===== config.mk =====
export PLATFORM = ihp-sg13g2
export DESIGN_NAME = level_store
export DESIGN_NICKNAME = d
export VERILOG_FILES = /design/src/rtl/level_store_pkg.sv /design/src/rtl/level_store_mem.sv /design/src/rtl/level_store.sv
export SDC_FILE = /design/constraint.sdc
export NUM_CORES = 1
export LEC_CHECK = 0
export BUFFER_PORTS_ARGS = -buffer_cell sg13g2_buf_4
export CAP_MARGIN = 20
export CORE_ASPECT_RATIO = 1.1
export CORE_MARGIN = 20
export CORE_UTILIZATION = 45
export DETAILED_ROUTE_END_ITERATION = 16
export HOLD_SLACK_MARGIN = 0.12
export PLACE_DENSITY_LB_ADDON = 0.15
export SETUP_SLACK_MARGIN = 0.3
export SYNTH_ARGS = -nofsm -noshare
export SYNTH_HDL_FRONTEND = slang
export SYNTH_SLANG_ARGS = --single-unit

===== constraint.sdc =====
create_clock -name clk -period 3.1 [get_ports clk]
set_input_delay 0.155 -clock clk [delete_from_list [all_inputs] [get_ports clk]]
set_output_delay 0.155 -clock clk [all_outputs]
set_load 0.02 [all_outputs]

===== src/rtl/level_store_pkg.sv =====
// Shared types and defaults for the level store: controller states,
// read/write encoding and default geometry.
package level_store_pkg;

    localparam int DEFAULT_DEPTH  = 16;
    localparam int DEFAULT_ADDR_W = 8;
    localparam int DATA_W         = 8;

    localparam logic R_W_WRITE = 1'b1;
    localparam logic R_W_READ  = 1'b0;

    typedef enum logic [1:0] {
        ST_CLEAR = 2'd0,
        ST_IDLE  = 2'd1,
        ST_RESP  = 2'd2
    } state_e;

endpackage


===== src/rtl/level_store_mem.sv =====
// Level storage: one synchronous write port, one combinational read port.
module level_store_mem #(
    parameter int DEPTH = 16,
    parameter int AW    = 4,
    parameter int DW    = 8
) (
    input  logic          clk,
    input  logic          we_i,
    input  logic [AW-1:0] waddr_i,
    input  logic [DW-1:0] wdata_i,
    input  logic [AW-1:0] raddr_i,
    output logic [DW-1:0] rdata_o
);

    logic [DW-1:0] mem_q [DEPTH];

    always_ff @(posedge clk) begin
        if (we_i) begin
            mem_q[waddr_i] <= wdata_i;
        end
    end

    assign rdata_o = mem_q[raddr_i];

endmodule


===== src/rtl/level_store.sv =====
// Level store controller: clear sweep after reset, single-cycle response
// accesses, and a running maximum of written levels.
module level_store
    import level_store_pkg::*;
#(
    parameter int DEPTH  = DEFAULT_DEPTH,
    parameter int ADDR_W = DEFAULT_ADDR_W
) (
    input  logic              clk,
    input  logic              reset,
    input  logic              req,
    input  logic              r_w,
    input  logic [ADDR_W-1:0] address_in,
    input  logic [DATA_W-1:0] data_in,
    output logic [DATA_W-1:0] data_out,
    output logic              ack,
    output logic              err,
    output logic              busy,
    output logic [DATA_W-1:0] max_level,
    output logic [ADDR_W-1:0] max_addr
);

    localparam int CNT_W = (DEPTH > 1) ? $clog2(DEPTH) : 1;

    state_e              state_q, state_d;
    logic [CNT_W-1:0]    sweep_q, sweep_d;
    logic                ack_q, ack_d;
    logic                err_q, err_d;
    logic [DATA_W-1:0]   dout_q, dout_d;
    logic [DATA_W-1:0]   max_lvl_q, max_lvl_d;
    logic [ADDR_W-1:0]   max_addr_q, max_addr_d;

    logic                mem_we;
    logic [CNT_W-1:0]    mem_waddr;
    logic [DATA_W-1:0]   mem_wdata;
    logic [DATA_W-1:0]   mem_rdata;
    logic [CNT_W-1:0]    idx;
    logic                in_range;

    assign idx      = CNT_W'(address_in);
    assign in_range = 32'(address_in) < 32'(DEPTH);

    level_store_mem #(
        .DEPTH (DEPTH),
        .AW    (CNT_W),
        .DW    (DATA_W)
    ) u_mem (
        .clk     (clk),
        .we_i    (mem_we),
        .waddr_i (mem_waddr),
        .wdata_i (mem_wdata),
        .raddr_i (idx),
        .rdata_o (mem_rdata)
    );

    always_comb begin
        state_d    = state_q;
        sweep_d    = sweep_q;
        ack_d      = 1'b0;
        err_d      = 1'b0;
        dout_d     = dout_q;
        max_lvl_d  = max_lvl_q;
        max_addr_d = max_addr_q;
        mem_we     = 1'b0;
        mem_waddr  = sweep_q;
        mem_wdata  = '0;

        unique case (state_q)
            ST_CLEAR: begin
                mem_we = 1'b1;
                if (sweep_q == CNT_W'(DEPTH - 1)) begin
                    state_d = ST_IDLE;
                    sweep_d = '0;
                end else begin
                    sweep_d = sweep_q + 1'b1;
                end
            end
            ST_IDLE: begin
                if (req) begin
                    state_d = ST_RESP;
                    ack_d   = 1'b1;
                    if (!in_range) begin
                        err_d  = 1'b1;
                        dout_d = '0;
                    end else if (r_w == R_W_WRITE) begin
                        mem_we    = 1'b1;
                        mem_waddr = idx;
                        mem_wdata = data_in;
                        if (data_in > max_lvl_q) begin
                            max_lvl_d  = data_in;
                            max_addr_d = address_in;
                        end
                    end else begin
                        dout_d = mem_rdata;
                    end
                end
            end
            ST_RESP: begin
                state_d = ST_IDLE;
            end
            default: begin
                state_d = ST_CLEAR;
                sweep_d = '0;
            end
        endcase

        // A reset edge must never commit a write for an aborted access.
        if (reset) begin
            mem_we = 1'b0;
        end
    end

    always_ff @(posedge clk) begin
        if (reset) begin
            state_q    <= ST_CLEAR;
            sweep_q    <= '0;
            ack_q      <= 1'b0;
            err_q      <= 1'b0;
            dout_q     <= '0;
            max_lvl_q  <= '0;
            max_addr_q <= '0;
        end else begin
            state_q    <= state_d;
            sweep_q    <= sweep_d;
            ack_q      <= ack_d;
            err_q      <= err_d;
            dout_q     <= dout_d;
            max_lvl_q  <= max_lvl_d;
            max_addr_q <= max_addr_d;
        end
    end

    // Reset raised during the response cycle suppresses the completion.
    assign ack       = ack_q & ~reset;
    assign err       = err_q & ~reset;
    assign busy      = (state_q == ST_CLEAR);
    assign data_out  = dout_q;
    assign max_level = max_lvl_q;
    assign max_addr  = max_addr_q;

endmodule

==> flow_metrics.env <==
export IMPL_placed_cell_area_mm2=0.01570
export IMPL_ys_seq_area_share_pct=55.02
export IMPL_n_antenna_cell=0
export IMPL_drt_vias_per_instance=5.910
export IMPL_tap_cell_count=0
export IMPL_dpl_hpwl_mm=18.61
export IMPL_max_stage_delay_ns=0.55
export IMPL_maxClockFrequency_mhz=485.1
export IMPL_cap_viol_max_count=0
export IMPL_final_antenna_net_count=0
export IMPL_critPathRequiredTime_ns=3.34
export IMPL_clock_power_share_pct=42.4
export IMPL_global_route_usage_over_all_layers_pct=7.492
export IMPL_p_leak_nw=959.4
export IMPL_grt_pass1_wl_mm=39.49
export IMPL_floorplan_initialDensity_pct=46.34
export IMPL_dieHeight_um=226.6
export IMPL_worst_hold_path_type="input port to register"
export IMPL_proportion_of_total_power_due_to_net_switching_pct=14.68
export IMPL_detail_route_iter0_violations=181
export IMPL_status="complete, but fails checks"
export IMPL_p_seq_share_pct=54.0
export IMPL_totalWireLength_mm=25.94
export IMPL_ys_flop_type="sg13g2_dfrbpq_1"
export IMPL_failed_checks="max-fanout violations"
export IMPL_post_synth_instance_area_mm2=0.01425
export IMPL_fin_util_pct=56.77
export IMPL_critPathKind="register to register"
export IMPL_post_cts_clock_slew_at_the_launch_and_capture_registers_of_the_worst_setup_and_hold_paths_ns=0.03
export IMPL_netSwitchingPower_w=0.0007618
export IMPL_synthDistinctLibCells=33
export IMPL_metal4_length_um=293
export IMPL_numPortBuffers=46
export IMPL_drt_wl_cell_um=31.25
export IMPL_grt_ovfl_total=0
export IMPL_cts_buffer_depth=3
export IMPL_worst_pin_slew_ns=0.7856
export IMPL_setup_total_negative_slack_ns=0
export IMPL_ys_seq_elements=160
export IMPL_synthesis_warning_total=1
export IMPL_metal3_wirelength_mm=12.33
export IMPL_cts_root_buffer_cell="sg13g2_buf_8"
export IMPL_final_layout_size_suffix_gt1_share_pct=12.77
export IMPL_cts_resized=0
export IMPL_syn_to_final_growth_pct=22.50
export IMPL_top_level_ports=47
export IMPL_design_core_area_mm2=0.03074
export IMPL_critical_path_arrival_ns=2.31
export IMPL_synthesized_area_per_cell_um2=24.82
export IMPL_timing_critical_path_from_type="register"
export IMPL_dieWidth_um=209.7
export IMPL_tritoncts="built"
export IMPL_final_instance_area_mm2=0.01745
export IMPL_ir_worst_vdd_v=0.003659
export IMPL_initial_antenna_violation_count=0
export IMPL_crit_slowest_cell="sg13g2_nor2_1"
export IMPL_htreeDepth=5
export IMPL_min_period_over_period_pct=66.50
export IMPL_max_slew_margin_pct=68.67
export IMPL_gp_congestion=0.5411
export IMPL_hold_violations=0
export IMPL_worstPathCellList="nand3b_1, nor3_2, buf_1, a21oi_2, nor2_1, mux2_1"
export IMPL_cts_buffers_inserted=49
export IMPL_routed_via_count=4905
export IMPL_combinationalPowerShare_pct=3.6
export IMPL_die_area_mm2=0.04751
export IMPL_drt_pre_antenna_iters=4
export IMPL_rsz0062_at_grt="false"
export IMPL_number_of_global_route_vias_before_repair=5340
export IMPL_drcViolationCount=0
export IMPL_fin_total_pwr_w=0.005190
export IMPL_worst_path_max_fanout=8
export IMPL_internal_power_w=0.004428
export IMPL_least_setup_slack_across_all_paths_after_layout_ns=1.039
export IMPL_critPathCaptureType="register"
export IMPL_clock_sink_count=160
export IMPL_clkLatencyLatePin_ns=0.37
export IMPL_synth_cells=574
export IMPL_timing_final_crit_period_ns=2.061
export IMPL_fanout_violations=1
export IMPL_nNetsFinal=852
export IMPL_fp_row_count=48
export IMPL_power_density_mw_per_mm2=297.4
export IMPL_grt_start_max_net_pins=17
export IMPL_finalSetupViolations=0
export IMPL_finalMaxSlewViolations=0
export IMPL_metal2_length_mm=13.32
export IMPL_pre_cts_ws_ns=1.122
export IMPL_finalClockSkew_ns=0.006012
==> cell families (layout without fill, tap and decap cells) <==
| group | count (synthesis) | after routing | share of synthesized area [%] |
|---|---|---|---|
| buf+inv | 77 | 174 | 5.566 |
| mux | 180 | 180 | 28.53 |
| xor+xnor | 7 | 7 | 0.7132 |
| flops | 160 | 160 | 55.02 |
| other cells | 1 | 160 | 0.05094 |
| simple gates | 113 | 113 | 7.489 |
| compound gates | 36 | 36 | 2.633 |
==> power groups by stage <==
| stage | Sequential, W | Combinational (W) | Clock [W] |
|---|---|---|---|
| finish | 0.00280 | 0.000185 | 0.00220 |
| CTS | 0.00280 | 0.000182 | 0.00223 |
| detailed placement | 0.00283 | 0.000171 | 0 |
| floorplan | 0.00282 | 0.000134 | 0 |
| global placement | 0.00283 | 0.000170 | 0 |
| global route | 0.00280 | 0.000197 | 0.00233 |
==> synth_stat cells, drive strengths merged (5+ instances only) <==
cell / count / share of area (%)
o21ai: 11 / 0.70
mux2: 140 / 18
buf: 55 / 4.7
dfrbpq: 160 / 55
or2: 15 / 0.96
a22oi: 11 / 0.84
a21oi: 12 / 0.92
and2: 11 / 0.70
nand2b: 8 / 0.51
mux4: 40 / 11
nand2: 5 / 0.25
nor3: 12 / 0.87
inv: 22 / 0.84
xor2: 6 / 0.61
nor4: 7 / 0.69
nor2: 14 / 0.71
nor2b: 31 / 2.0
==> sequential cells by signal, indices dropped and copies added, names as in the netlist <==
| signal | cells |
|---|---|
| u_mem.mem_q | 128 |
| err_q | 1 |
| ack_q | 1 |
| max_addr | 8 |
| state_q | 2 |
| data_out | 8 |
| max_level | 8 |
| sweep_q | 4 |
==> layout make-up <==
cell class | count | area [um2]
fillers | 1532 | 13290
flip-flops and latches | 160 | 7838
multi-input cells | 336 | 5608
clock buffers | 49 | 1504
repair buffers | 103 | 1221
tie cells | 160 | 1161
inverters | 22 | 119.8
==> worst max-delay path: cells and delay by family, from the launching register on <==
kind / cells / cell delay (ns)
flip-flops: 1 / 0.22
AO/OA/AOI/OAI: 1 / 0.12
buffers and inverters: 1 / 0.22
AND/OR/NAND/NOR: 3 / 1.10
multiplexers: 1 / 0.28
==> per-stage QoR <==
stage / instances / hold WS [ns]
2_1_floorplan: 733 / 0.2986
3_3_place_gp: 766 / 0.2697
3_5_place_dp: 766 / 0.2699
4_1_cts: 830 / 0.1407
5_1_grt: 830 / 0.1449
6_report: 830 / 0.1543
==> worst paths after layout <==
check	start	to	slack, ns	cells after the start
min reg2reg	max_addr[7]$_SDFFE_PP0P_	max_addr[7]$_SDFFE_PP0P_	0.28	2
max reg2reg	state_q[1]$_SDFFE_PP0P_	u_mem.mem_q[9][0]$_DFFE_PP_	1.04	6
min	address_in[3]	data_out[0]$_SDFFE_PP0P_	0.15	4
max	state_q[1]$_SDFFE_PP0P_	u_mem.mem_q[9][0]$_DFFE_PP_	1.04	6
==> cells in the final DEF, fill, tap and decap left out, drive strengths merged, types with 11 or more instances in the layout <==
cell,synthesis,routed
dfrbpq,160,160
tiehi,1,160
mux2,140,140
buf,55,137
mux4,40,40
nor2b,31,31
inv,22,22
or2,15,15
dlygate4sd3,0,15
nor2,14,14
nor3,12,12
a21oi,12,12
and2,11,11
a22oi,11,11
o21ai,11,11
==> routing by layer <==
layer	share of wire, %	track usage, %
Metal4	1.1	0
Metal2	51	17.87
Metal3	48	12.66
Metal5	0	0
==> what timing repair did <==
item,in CTS,in global routing
endpoints found under the hold margin,16,0
hold buffers,15,0
setup buffers,0,0
No activity file was read; power rests on OpenSTA's default activity.
